===== src/rtl/scaler_h_step_ctrl_pkg.sv =====
`default_nettype none
// +---------------------------------------------------------------------------+
// | scaler_h_step_ctrl_pkg : shared defaults and FSM encodings for the scaler |
// | Revision 1.0                                                              |
// +---------------------------------------------------------------------------+
package scaler_h_step_ctrl_pkg;

  localparam int PIXEL_STEP_DEF = 4096;
  localparam int WIDTH_BITS_DEF = 12;
  localparam int STEP_WIDTH_DEF = 16;

  localparam logic [1:0] S_IDLE = 2'd0;
  localparam logic [1:0] S_DIV  = 2'd1;
  localparam logic [1:0] S_PEND = 2'd2;

endpackage
`default_nettype wire


===== src/rtl/scaler_div_restoring.sv =====
`default_nettype none
// +---------------------------------------------------------------------------+
// | scaler_div_restoring : serial restoring divider, one quotient bit per clk |
// | Revision 1.0                                                              |
// +---------------------------------------------------------------------------+
module scaler_div_restoring #(
  parameter int N = 24,
  parameter int M = 12,
  parameter int Q = 16
) (
  input  logic         clk,
  input  logic         rst_n,
  input  logic         start,
  input  logic         abort,
  input  logic [N-1:0] dividend,
  input  logic [M-1:0] divisor,
  output logic         done,
  output logic [Q-1:0] quotient,
  output logic         overflow
);

  localparam int CW = $clog2(N + 1);

  logic          running;
  logic [CW-1:0] cnt;
  logic [N-1:0]  quo;
  logic [M-1:0]  rem;
  logic [M-1:0]  dsr;

  logic [N-1:0]  src_q;
  logic [M-1:0]  src_r;
  logic [M-1:0]  src_d;
  logic [M:0]    shifted;
  logic [M:0]    diff;
  logic          ge;
  logic [N-1:0]  next_q;
  logic [M-1:0]  next_r;

  // The start cycle already performs the first iteration, so N bits take N clocks.
  always_comb begin
    src_q   = start ? dividend : quo;
    src_r   = start ? '0 : rem;
    src_d   = start ? divisor : dsr;
    shifted = {src_r, src_q[N-1]};
    diff    = shifted - {1'b0, src_d};
    ge      = (shifted >= {1'b0, src_d});
    next_r  = ge ? diff[M-1:0] : shifted[M-1:0];
    next_q  = {src_q[N-2:0], ge};
  end

  always_ff @(posedge clk or negedge rst_n) begin
    if (!rst_n) begin
      running <= 1'b0;
      done    <= 1'b0;
      cnt     <= '0;
      quo     <= '0;
      rem     <= '0;
      dsr     <= '0;
    end else begin
      done <= 1'b0;
      if (start) begin
        quo     <= next_q;
        rem     <= next_r;
        dsr     <= divisor;
        cnt     <= CW'(N - 1);
        running <= 1'b1;
      end else if (abort) begin
        running <= 1'b0;
      end else if (running) begin
        quo <= next_q;
        rem <= next_r;
        cnt <= cnt - 1'b1;
        if (cnt == CW'(1)) begin
          running <= 1'b0;
          done    <= 1'b1;
        end
      end
    end
  end

  generate
    if (N > Q) begin : g_ovf
      assign quotient = quo[Q-1:0];
      assign overflow = |quo[N-1:Q];
    end else begin : g_no_ovf
      assign quotient = Q'(quo);
      assign overflow = 1'b0;
    end
  endgenerate

endmodule
`default_nettype wire


===== src/rtl/scaler_h_step_ctrl.sv =====
`default_nettype none
// +---------------------------------------------------------------------------+
// | scaler_h_step_ctrl : computes scale_step and applies it on a frame edge   |
// | Revision 1.0                                                              |
// +---------------------------------------------------------------------------+
module scaler_h_step_ctrl
  import scaler_h_step_ctrl_pkg::*;
#(
  parameter int PIXEL_STEP = PIXEL_STEP_DEF,
  parameter int WIDTH_BITS = WIDTH_BITS_DEF,
  parameter int STEP_WIDTH = STEP_WIDTH_DEF
) (
  input  logic                  clk,
  input  logic                  rst_n,
  input  logic [WIDTH_BITS-1:0] cfg_in_width_i,
  input  logic [WIDTH_BITS-1:0] cfg_out_width_i,
  input  logic                  cfg_wr_i,
  input  logic                  vs_i,
  output logic [STEP_WIDTH-1:0] scale_step_o,
  output logic                  busy_o,
  output logic                  pending_o,
  output logic                  applied_o,
  output logic                  cfg_err_o
);

  localparam int FRAC_BITS = $clog2(PIXEL_STEP);
  localparam int DIV_BITS  = WIDTH_BITS + FRAC_BITS;

  logic [1:0]            state;
  logic                  vs_d;
  logic [STEP_WIDTH-1:0] shadow;

  logic                  zero_cfg;
  logic                  div_start;
  logic                  div_abort;
  logic [DIV_BITS-1:0]   dividend;
  logic                  div_done;
  logic [STEP_WIDTH-1:0] div_quot;
  logic                  div_ovf;
  logic [STEP_WIDTH-1:0] div_sat;
  logic                  vs_rise;

  // Half the divisor is added up front so the truncating divide rounds to nearest.
  always_comb begin
    zero_cfg  = (cfg_in_width_i == '0) || (cfg_out_width_i == '0);
    div_start = cfg_wr_i & ~zero_cfg;
    div_abort = cfg_wr_i & zero_cfg;
    dividend  = (DIV_BITS'(cfg_in_width_i) << FRAC_BITS)
              + DIV_BITS'(cfg_out_width_i >> 1);
    div_sat   = div_ovf ? '1 : div_quot;
    vs_rise   = vs_i & ~vs_d;
  end

  scaler_div_restoring #(
    .N (DIV_BITS),
    .M (WIDTH_BITS),
    .Q (STEP_WIDTH)
  ) u_div (
    .clk      (clk),
    .rst_n    (rst_n),
    .start    (div_start),
    .abort    (div_abort),
    .dividend (dividend),
    .divisor  (cfg_out_width_i),
    .done     (div_done),
    .quotient (div_quot),
    .overflow (div_ovf)
  );

  always_ff @(posedge clk or negedge rst_n) begin
    if (!rst_n) begin
      state        <= S_IDLE;
      vs_d         <= 1'b0;
      shadow       <= '0;
      scale_step_o <= STEP_WIDTH'(PIXEL_STEP);
      applied_o    <= 1'b0;
      cfg_err_o    <= 1'b0;
    end else begin
      vs_d      <= vs_i;
      applied_o <= 1'b0;
      // A new configuration always wins over a completing divide or a frame edge.
      if (cfg_wr_i) begin
        cfg_err_o <= zero_cfg;
        state     <= zero_cfg ? S_IDLE : S_DIV;
      end else begin
        case (state)
          S_DIV: begin
            if (div_done) begin
              shadow <= div_sat;
              if (div_ovf) cfg_err_o <= 1'b1;
              state  <= S_PEND;
            end
          end
          S_PEND: begin
            if (vs_rise) begin
              scale_step_o <= shadow;
              applied_o    <= 1'b1;
              state        <= S_IDLE;
            end
          end
          default: state <= S_IDLE;
        endcase
      end
    end
  end

  assign busy_o    = (state == S_DIV);
  assign pending_o = (state == S_PEND);

endmodule
`default_nettype wire

===== config.mk =====
export PLATFORM = ihp-sg13g2
export DESIGN_NAME = scaler_h_step_ctrl
export DESIGN_NICKNAME = d
export VERILOG_FILES = /design/src/rtl/scaler_h_step_ctrl_pkg.sv /design/src/rtl/scaler_div_restoring.sv /design/src/rtl/scaler_h_step_ctrl.sv
export SDC_FILE = /design/constraint.sdc
export NUM_CORES = 1
export LEC_CHECK = 0
export ABC_AREA = 0
export BUFFER_PORTS_ARGS = -buffer_cell sg13g2_buf_2
export CAP_MARGIN = 10
export CELL_PAD_IN_SITES_DETAIL_PLACEMENT = 1
export CELL_PAD_IN_SITES_GLOBAL_PLACEMENT = 1
export CORE_AREA = 20 20 182 145
export CTS_CLUSTER_SIZE = 8
export DETAILED_ROUTE_END_ITERATION = 10
export DIE_AREA = 0 0 202 165
export PLACE_DENSITY = 0.89
export SYNTH_ARGS = -nofsm -noshare
export SYNTH_HDL_FRONTEND = slang
export SYNTH_SLANG_ARGS = --single-unit

===== constraint.sdc =====
create_clock -name clk -period 2.8 [get_ports clk]
set_input_delay 0.28 -clock clk [delete_from_list [all_inputs] [get_ports clk]]
set_output_delay 0.28 -clock clk [all_outputs]
set_load 0.03 [all_outputs]

==> out/metrics.csv, run 1 <==
metric;value;unit
Mean Syn Cell Area;16.1;um^2
Post-DP Area;0.00922;mm^2
Post-CTS Resized;0;
Static Leak;587;nW
Post-DP HPWL;14900;um
sequential share of the synthesized area;51.7;%
# DRC;0;
core area;0.0196;mm^2
Critical Path Max Stage Delay;370;ps
Die H;165;um
critical-path maximum fanout;8;
post-synth top area share;51.7;%
Gate power share;10.3;%
Top delay family on crit path;compound AO/OA/AOI/OAI gates;
WL Metal2;10200;um
unrepaired setup endpoints after global routing;false;
cts bufs inserted;17;
n_diodes;0;
setup_tns;0;ps
H-tree depth;4;
CP bufs+invs;0;
post-route cell area;0.00999;mm^2
CP max-delay cell;o21ai_1;
cells along the critical path;nor2b_1, a221oi_1, o21ai_1, a21o_1, and4_1, o21ai_1, and2_1, mux2_1, o21ai_1;
Root Buffer;buf_8;
outcome;finished with violations;
Least-Margin Pin Slew;621;ps
fmax;419;MHz
vias in the first global route;4392;
first-pass GRT wire length;30200;um
DRT Wirelength;19300;um
final period utilization;85.2;%
fin nets;648;
DR vias/cell;6.78;
Power Density;352;mW/mm^2
Via Count;4217;
Metal4 routed WL;810;um
clk slew on worst S/H paths;30;ps
layout overhead on the synthesized area;14.7;%
minimum clock period;2390;ps
Startpoint Class;flop;
Die Area;0.0333;mm^2
Switch Pwr;688;uW
Skew-Pair Late Insertion Delay;310;ps
leading post-synthesis cells by cell area;dfrbpq_1 (52%), nand2_1 (5.2%), o21ai_1 (5.2%), a22oi_1 (4.2%), mux2_1 (4.2%);
initial antenna violation count;0;
CP endpoint kind;flop;
Clock power frac;36.1;%
max-fanout violation count;1;
Cell Area, Synth;0.00871;mm^2
Placer Congestion;0.522;
Max VDD drop;4.53;mV
failing checks;max-fanout violations;
Synth area leader;dfrbpq_1;
CP required;2960;ps
Gate Count Post-Synth;540;
ANT nets after route;0;
ratio of cells with drive above 1 in the final layout;10.9;%
Synth Net Count;568;
kind of critical path;reg -> reg;
pin count of the biggest net entering global routing;17;
setup violators final;0;
Initial Util;44.5;%
clk_skew;18.0;ps
fin util;51.1;%
synth unique cells;30;
yosys synthesis warning count;1;
Max-Cap Viols;0;
CTS Buffer Depth;2;
internal power;2.83;mW
Final Hold Vio Count;0;
HP Class;in -> reg;
tap cells;0;
num ports;48;
GR Util All Layers;7.95;%
#FFs+latches synth;92;
wire per inst;31.1;um
Switching Share;19.5;%
Final Slew Violations;0;
CP most frequent cell;o21ai_1;
# rows;32;
grt total ovfl;0;
drt pass-1 iters;6;
# hold bufs at CTS;0;
CTS Sinks;92;
Slew headroom;75.2;%
DRT iter0 DRCs;280;
DR WL Metal3;8270;um
sequential share of power;53.7;%
post-CTS setup repair buffer count;0;
CTS tree;done;
critical path data arrival time;2550;ps
Most used DFF post-synth;dfrbpq_1;
Die X;202;um
Port-buffer cells;47;
==> cells in the final DEF (no fill, tap or decap) <==
master,Yosys,final
nand4_1,3,3
buf_2,6,47
or2_1,6,6
xnor2_1,14,14
nand3b_1,5,5
mux2_1,20,20
nand2b_1,15,15
and2_2,1,1
a21o_1,12,12
buf_16,0,16
nor3_1,5,5
buf_1,27,48
o21ai_1,50,50
nor4_1,8,8
inv_1,51,55
a22oi_1,34,34
buf_8,0,1
and3_1,5,5
dfrbpq_1,92,92
nand3_1,13,13
nor2_1,39,39
nor3_2,1,1
nand2_1,63,63
nor4_2,2,2
and4_1,1,1
and2_1,10,10
a221oi_1,9,9
or3_1,1,1
nor2b_1,9,9
xor2_1,8,8
a21oi_1,29,29
==> metrics by stage <==
stage / hold WS [ps] / power [mW] / std cells / setup WS, ps
after floorplan: 247 / 2.13 / 540 / 1070
after global routing: 62.7 / 3.62 / 622 / 338
final: 81.8 / 3.52 / 622 / 413
after detailed placement: 276 / 2.25 / 601 / 526
after global placement: 256 / 2.23 / 601 / 564
after CTS: 65.5 / 3.52 / 622 / 517
==> sequential cells by signal (all words and copies together), names as in the netlist <==
name / flops
state: 2
u_div.done: 1
u_div.running: 1
u_div.rem: 12
u_div.quo: 24
applied_o: 1
cfg_err_o: 1
vs_d: 1
u_div.cnt: 5
scale_step_o: 16
u_div.dsr: 12
shadow: 16
==> logic make-up (layout without fill, tap and decap cells) <==
kind of cell,after synthesis,after routing,synth area share (%)
simple gates,187,187,18.5
compound gates,134,134,15.7
flops,92,92,51.7
buf+inv,85,167,6.23
xor+xnor,22,22,3.67
mux,20,20,4.17
==> worst paths after layout <==
kind	start	cells after the start	endpoint	slack, ps
worst max-delay path	u_div.quo[23]$_DFFE_PN0P_	9	u_div.rem[2]$_DFFE_PN0P_	410
worst min-delay path	vs_i	1	vs_d$_DFF_PN0_	80
worst max register to register	u_div.quo[23]$_DFFE_PN0P_	9	u_div.rem[2]$_DFFE_PN0P_	410
worst min register to register	shadow[12]$_DFFE_PN0P_	1	scale_step_o[12]$_DFFE_PN1P_	290
max in group asynchronous	rst_n	4	u_div.quo[7]$_DFFE_PN0P_	1830
min in group asynchronous	rst_n	1	u_div.dsr[8]$_DFF_PN0_	240
==> final cells by class <==
cell class | count | area [um^2]
fillers | 1350 | 9570
clock buffers | 17 | 749
clock inverters | 4 | 21.8
flip-flops and latches | 92 | 4510
repair buffers | 95 | 775
multi-input cells | 363 | 3660
inverters | 51 | 278
==> synthesized netlist by cell type, types with 9 or more instances <==
cell      instances
dfrbpq_1         92
nand2_1          63
inv_1            51
o21ai_1          50
nor2_1           39
a22oi_1          34
a21oi_1          29
buf_1            27
mux2_1           20
nand2b_1         15
xnor2_1          14
nand3_1          13
a21o_1           12
and2_1           10
a221oi_1          9
nor2b_1           9
==> metal layers <==
metal   GRT usage (%)  part of all wire (%)  up-vias
Metal1              -                     -     2077
Metal4          0.373                   4.2        8
Metal3           12.1                    43      127
Metal5              0                  0.38        -
Metal2           20.5                    53     2005
==> power by group through the flow <==
stage	Clock (mW)	Combinational [mW]	Sequential, mW
final	1.27	0.361	1.89
after global routing	1.33	0.398	1.90
after CTS	1.28	0.357	1.89
after detailed placement	0	0.351	1.90
after global placement	0	0.332	1.90
after floorplan	0	0.254	1.88
Note: power is estimated with default switching activity, not from simulation.
==> inputs of run 2 (changes only) <==
==> constraint.sdc (replaced) <==
create_clock -name clk -period 2.35 [get_ports clk]
set_input_delay 0.235 -clock clk [delete_from_list [all_inputs] [get_ports clk]]
set_output_delay 0.235 -clock clk [all_outputs]
set_load 0.03 [all_outputs]
==> run 2 against run 1 <==
Compared with the run above: the flow still finishes with violations (max-fanout violations); cell count up 0.64%; clock power up 18%; die area unchanged; flip-flop and latch count unchanged; sequential power up 19%; power up 19%; wire length up 2.9%; clock-buffer cell count unchanged; largest cell class unchanged; combinational power up 21%; final area up 0.36%; clock skew down 12 ps; first-iteration DRC count down 20%.
==> out/metrics.csv, run 2 (synthesis results as in run 1) <==
metric;value;unit;change
final period utilization;88.8;%;+3.5 points
vias in the first global route;4432;;+0.91%
R2R depth;9;;unchanged
critical-path maximum fanout;5;;-3
kind of critical path;reg -> reg;;
Critical Path Max Stage Delay;350;ps;-20 ps
fin nets;652;;+0.62%
drt pass-1 iters;5;;-1
CTS tree;done;;
hold path startpoint;vs_i;;
Placer Congestion;0.533;;+2.0%
Root Buffer;buf_8;;
DRT iter0 DRCs;225;;-20%
H-tree depth;4;;unchanged
Total Power;4.19;mW;+19%
Setup crit start;u_div.rem[0]$_DFFE_PN0P_;;
sequential share of power;53.7;%;about the same
most frequent cells in the layout;dfrbpq_1 (92), nand2_1 (63), inv_1 (55), buf_1 (51), o21ai_1 (50);;
first-pass GRT wire length;30900;um;+2.1%
CP endpoint kind;flop;;
setup_tns;0;ps;unchanged
Largest regs;u_div.quo (24), scale_step_o (16), shadow (16);;
Static Leak;590;nW;+0.53%
Power Density;418;mW/mm^2;+19%
DRT Wirelength;19900;um;+2.9%
# fillers;1324;;-1.9%
Max VDD drop;6.07;mV;+34%
fmax;479;MHz;+14%
Slew headroom;82.8;%;+7.6 points
Final Hold Vio Count;0;;unchanged
Via Count;4241;;+0.57%
CTS Sinks;92;;unchanged
CTS Buffer Depth;2;;unchanged
Skew-Pair Late Insertion Delay;300;ps;about the same
setup violators final;0;;unchanged
Die Area;0.0333;mm^2;unchanged
clk slew on worst S/H paths;30;ps;about the same
outcome;finished with violations;;
Post-DP Area;0.00926;mm^2;+0.39%
Switch Pwr;813;uW;+18%
hold path cells;1;;unchanged
pin count of the biggest net entering global routing;17;;unchanged
Register Area;0.00451;mm^2;unchanged
CP required;2510;ps;-450 ps
max FFs per register;24;;unchanged
grt total ovfl;0;;unchanged
core area;0.0196;mm^2;unchanged
ANT nets after route;0;;unchanged
CP max-delay cell;a221oi_1;;
area of the multi-input gates;0.00366;mm^2;unchanged
most common cell after layout, fill and taps aside;dfrbpq_1;;
layout overhead on the synthesized area;15.1;%;
critical path data arrival time;2250;ps;-300 ps
Least-Margin Pin Slew;431;ps;-191 ps
tap cells;0;;unchanged
Finished Layout Cells;626;;+0.64%
# hold bufs at CTS;0;;unchanged
Clock power frac;35.8;%;-0.3 points
Inst Count DP;605;;+0.67%
cts bufs inserted;17;;unchanged
CP most frequent cell;a221oi_1;;
unrepaired setup endpoints after global routing;false;;
post-route cell area;0.0100;mm^2;+0.36%
Final Slew Violations;0;;unchanged
cells along the critical path;nand2b_1, a221oi_1, o21ai_1, a221oi_1, nor2_1, a221oi_1, xnor2_1, a22oi_1, o21ai_1;;
fin util;51.3;%;+0.19 points
GR Util All Layers;8.09;%;+0.14 points
clk_skew;6.29;ps;-11.7 ps
Port-buffer cells;47;;unchanged
failing checks;max-fanout violations;;
Max-Cap Viols;0;;unchanged
internal power;3.38;mW;+19%
initial antenna violation count;0;;unchanged
Die H;165;um;unchanged
max-fanout violation count;1;;unchanged
Die X;202;um;unchanged
Post-CTS Resized;0;;unchanged
num ports;48;;unchanged
minimum clock period;2090;ps;-301 ps
n_diodes;0;;unchanged
wire per inst;31.8;um;+2.2%
Gate power share;10.5;%;+0.2 points
# DRC;0;;unchanged
Startpoint Class;flop;;
ratio of cells with drive above 1 in the final layout;11.0;%;+0.090 points
Switching Share;19.4;%;-0.12 points
Post-DP HPWL;15500;um;+3.6%
post-CTS setup repair buffer count;0;;unchanged
Reg with most FFs;u_div.quo;;
DR vias/cell;6.77;;about the same
# rows;32;;unchanged
HP Class;in -> reg;;
Initial Util;44.5;%;unchanged
RR Startpoint;u_div.rem[0]$_DFFE_PN0P_;;
## run 2: power groups by stage
| stage | clock network (mW) | logic [mW] | registers [mW] |
|---|---|---|---|
| after detailed placement | 0 | 0.425 | 2.27 |
| final | 1.50 | 0.438 | 2.25 |
| after global routing | 1.57 | 0.481 | 2.26 |
| after floorplan | 0 | 0.303 | 2.24 |
| after global placement | 0 | 0.400 | 2.26 |
| after CTS | 1.52 | 0.433 | 2.25 |
## run 2: path summary, 6_finish.rpt
kind,slack [ps],endpoint
setup reg to reg,260,u_div.rem[7]$_DFFE_PN0P_
hold reg to reg,270,scale_step_o[12]$_DFFE_PN1P_
setup / recovery,260,u_div.rem[7]$_DFFE_PN0P_
min in group asynchronous,140,u_div.rem[1]$_DFFE_PN0P_
max in group asynchronous,1410,scale_step_o[3]$_DFFE_PN0P_
hold / removal,40,vs_d$_DFF_PN0_
## run 2: cell type report
| class | count | area share (%) |
|---|---|---|
| clock buffer | 17 | 7.47 |
| multi-input combinational | 363 | 36.5 |
| timing repair buffer | 99 | 8.09 |
| inverter | 51 | 2.77 |
| clock inverter | 4 | 0.217 |
| sequential | 92 | 44.9 |
## run 2: critical path, delay by kind of cell, from the launching register on
family | cells | cell delay, ps
and+or+nand+nor | 2 | 240
xor gates and xnor gates | 1 | 160
DFF | 1 | 250
AOI/OAI and AO/OA | 6 | 1310
## run 2: layer usage
layer	wire, um	share of wire [%]	track usage (%)	up-vias
Metal2	10400	52	20.8	2013
Metal3	8660	44	12.5	144
Metal1	-	-	-	2080
Metal5	4	0.020	0	-
Metal4	832	4.2	0.235	4
## run 2: metrics by stage
step,setup WS (ps),hold WS [ps]
2_1_floorplan,669,247
3_3_place_gp,239,254
3_5_place_dp,168,271
4_1_cts,289,25.8
5_1_grt,65.9,20.4
6_report,264,36.0
==> inputs of run 3 (changes only) <==
--- a/config.mk
+++ b/config.mk
@@ -14,7 +14,7 @@
 export CTS_CLUSTER_SIZE = 8
 export DETAILED_ROUTE_END_ITERATION = 10
 export DIE_AREA = 0 0 202 165
-export PLACE_DENSITY = 0.89
+export PLACE_DENSITY_LB_ADDON = 0.12
 export SYNTH_ARGS = -nofsm -noshare
 export SYNTH_HDL_FRONTEND = slang
 export SYNTH_SLANG_ARGS = --single-unit
==> run 3 against run 2 <==
Compared with the run above: the flow still finishes with violations (max-fanout violations); sequential share of layout area barely moved; critical path type unchanged; largest cell class unchanged; critical path depth unchanged; wire length fell by 5.6%; critical endpoint unchanged; global-route usage down 0.31 points; worst setup slack better by 23 ps.
==> out/metrics.csv, run 3 (synthesis results as in run 1) <==
metric;value;unit;change
final period utilization;87.8;%;-0.98 points
Static Leak;600;nW;+1.6%
ratio of cells with drive above 1 in the final layout;11.2;%;+0.16 points
# fillers;1294;;-2.3%
reg2reg setup slack;290;ps;+20 ps
grt total ovfl;0;;unchanged
n_diodes;0;;unchanged
Post-DP Area;0.00926;mm^2;about the same
max FFs per register;24;;unchanged
clk slew on worst S/H paths;30;ps;about the same
Switching Share;19.2;%;-0.18 points
tap cells;0;;unchanged
Clock power frac;36.0;%;+0.2 points
core area;0.0196;mm^2;unchanged
Die H;165;um;unchanged
minimum clock period;2060;ps;-22.9 ps
Startpoint Class;flop;;
Placer Congestion;0.502;;-5.7%
setup_tns;0;ps;unchanged
layout overhead on the synthesized area;15.1;%;about the same
Largest regs;u_div.quo (24), scale_step_o (16), shadow (16);;
Slew headroom;78.5;%;-4.4 points
drt pass-1 iters;4;;-1
clk_skew;10.3;ps;+3.98 ps
CP required;2520;ps;about the same
CTS tree;done;;
post-route cell area;0.0100;mm^2;about the same
initial antenna violation count;0;;unchanged
DRT iter0 DRCs;191;;-15%
Reg with most FFs;u_div.quo;;
unrepaired setup endpoints after global routing;false;;
Final Hold Vio Count;0;;unchanged
num ports;48;;unchanged
# DRC;0;;unchanged
fmax;485;MHz;+1.1%
# rows;32;;unchanged
Max-Cap Viols;0;;unchanged
Port-buffer cells;47;;unchanged
fin nets;652;;unchanged
HP Class;in -> reg;;
Via Count;4009;;-5.5%
Root Buffer;buf_8;;
sequential share of power;53.8;%;about the same
CTS Buffer Depth;2;;unchanged
Die Area;0.0333;mm^2;unchanged
Final Slew Violations;0;;unchanged
most frequent cells in the layout;dfrbpq_1 (92), nand2_1 (63), inv_1 (55), o21ai_1 (50), buf_1 (50);;
first-pass GRT wire length;30000;um;-3.1%
Post-DP HPWL;15000;um;-3.2%
Power Density;417;mW/mm^2;-0.18%
DRT Wirelength;18800;um;-5.6%
DR vias/cell;6.40;;-5.5%
post-CTS setup repair buffer count;0;;unchanged
Worst Setup Slack, final;287;ps;+22.9 ps
setup violators final;0;;unchanged
outcome;finished with violations;;
fin util;51.2;%;about the same
kind of critical path;reg -> reg;;
failing checks;max-fanout violations;;
GR Util All Layers;7.79;%;-0.31 points
wire per inst;30.0;um;-5.6%
Post-CTS Resized;0;;unchanged
# hold bufs at CTS;0;;unchanged
critical path data arrival time;2230;ps;-20 ps
cts bufs inserted;17;;unchanged
CTS Sinks;92;;unchanged
H-tree depth;4;;unchanged
max-fanout violation count;1;;unchanged
Skew-Pair Late Insertion Delay;300;ps;about the same
ANT nets after route;0;;unchanged
most common cell after layout, fill and taps aside;dfrbpq_1;;
pre-CTS setup slack;146;ps;-22.2 ps
vias in the first global route;4528;;+2.2%
internal power;3.38;mW;about the same
Switch Pwr;804;uW;-1.2%
Least-Margin Pin Slew;540;ps;+110 ps
Max VDD drop;7.55;mV;+24%
pin count of the biggest net entering global routing;17;;unchanged
critical-path maximum fanout;4;;-1
Gate power share;10.2;%;-0.3 points
CP endpoint kind;flop;;
Die X;202;um;unchanged
Initial Util;44.5;%;unchanged
-- run 3: final timing paths --
path | from | cells after the start | endpoint
max | u_div.quo[23]$_DFFE_PN0P_ | 9 | u_div.rem[7]$_DFFE_PN0P_
min | vs_i | 1 | vs_d$_DFF_PN0_
max reg2reg | u_div.quo[23]$_DFFE_PN0P_ | 9 | u_div.rem[7]$_DFFE_PN0P_
min reg2reg | shadow[12]$_DFFE_PN0P_ | 1 | scale_step_o[12]$_DFFE_PN1P_
max in group asynchronous | rst_n | 4 | shadow[15]$_DFFE_PN0P_
min in group asynchronous | rst_n | 1 | u_div.dsr[0]$_DFF_PN0_
-- run 3: cell type report --
class | count | area (um^2) | area share, %
clock buffers | 17 | 749 | 7.47
repair buffers | 99 | 807 | 8.05
clock inverters | 4 | 21.8 | 0.217
multi-input cells | 363 | 3660 | 36.5
flip-flops and latches | 92 | 4510 | 45.0
inverters | 51 | 278 | 2.77
-- run 3: per-stage QoR --
step           power (mW)  std cells  hold slack [ps]
2_1_floorplan        2.54        540              247
3_3_place_gp         2.68        605              262
3_5_place_dp         2.69        605              262
4_1_cts              4.20        626             16.3
5_1_grt              4.31        626             10.6
6_report             4.18        626             36.9
-- run 3: per-layer routing --
layer   track usage [%]  wire (um)  up-vias  share of wire, %
Metal4                0        178        2              0.95
Metal1                -          -     2078                 -
Metal2             18.8       9710     1878                52
Metal3             13.1       8890       51                47
Metal5                0          1        -            0.0053
-- run 3: power groups by stage --
stage,clock (mW),sequential [mW],combinational (mW)
2_1_floorplan,0,2.24,0.303
3_3_place_gp,0,2.26,0.411
3_5_place_dp,0,2.27,0.424
4_1_cts,1.52,2.25,0.427
5_1_grt,1.58,2.26,0.476
6_report,1.50,2.25,0.427
-- run 3: critical path, cell delays in order (launching register included) --
cell,delay [ps]
dfrbpq_1,230
nor2b_1,100
a221oi_1,280
o21ai_1,210
a221oi_1,310
nor2_1,130
a221oi_1,330
xnor2_1,160
a22oi_1,100
o21ai_1,80
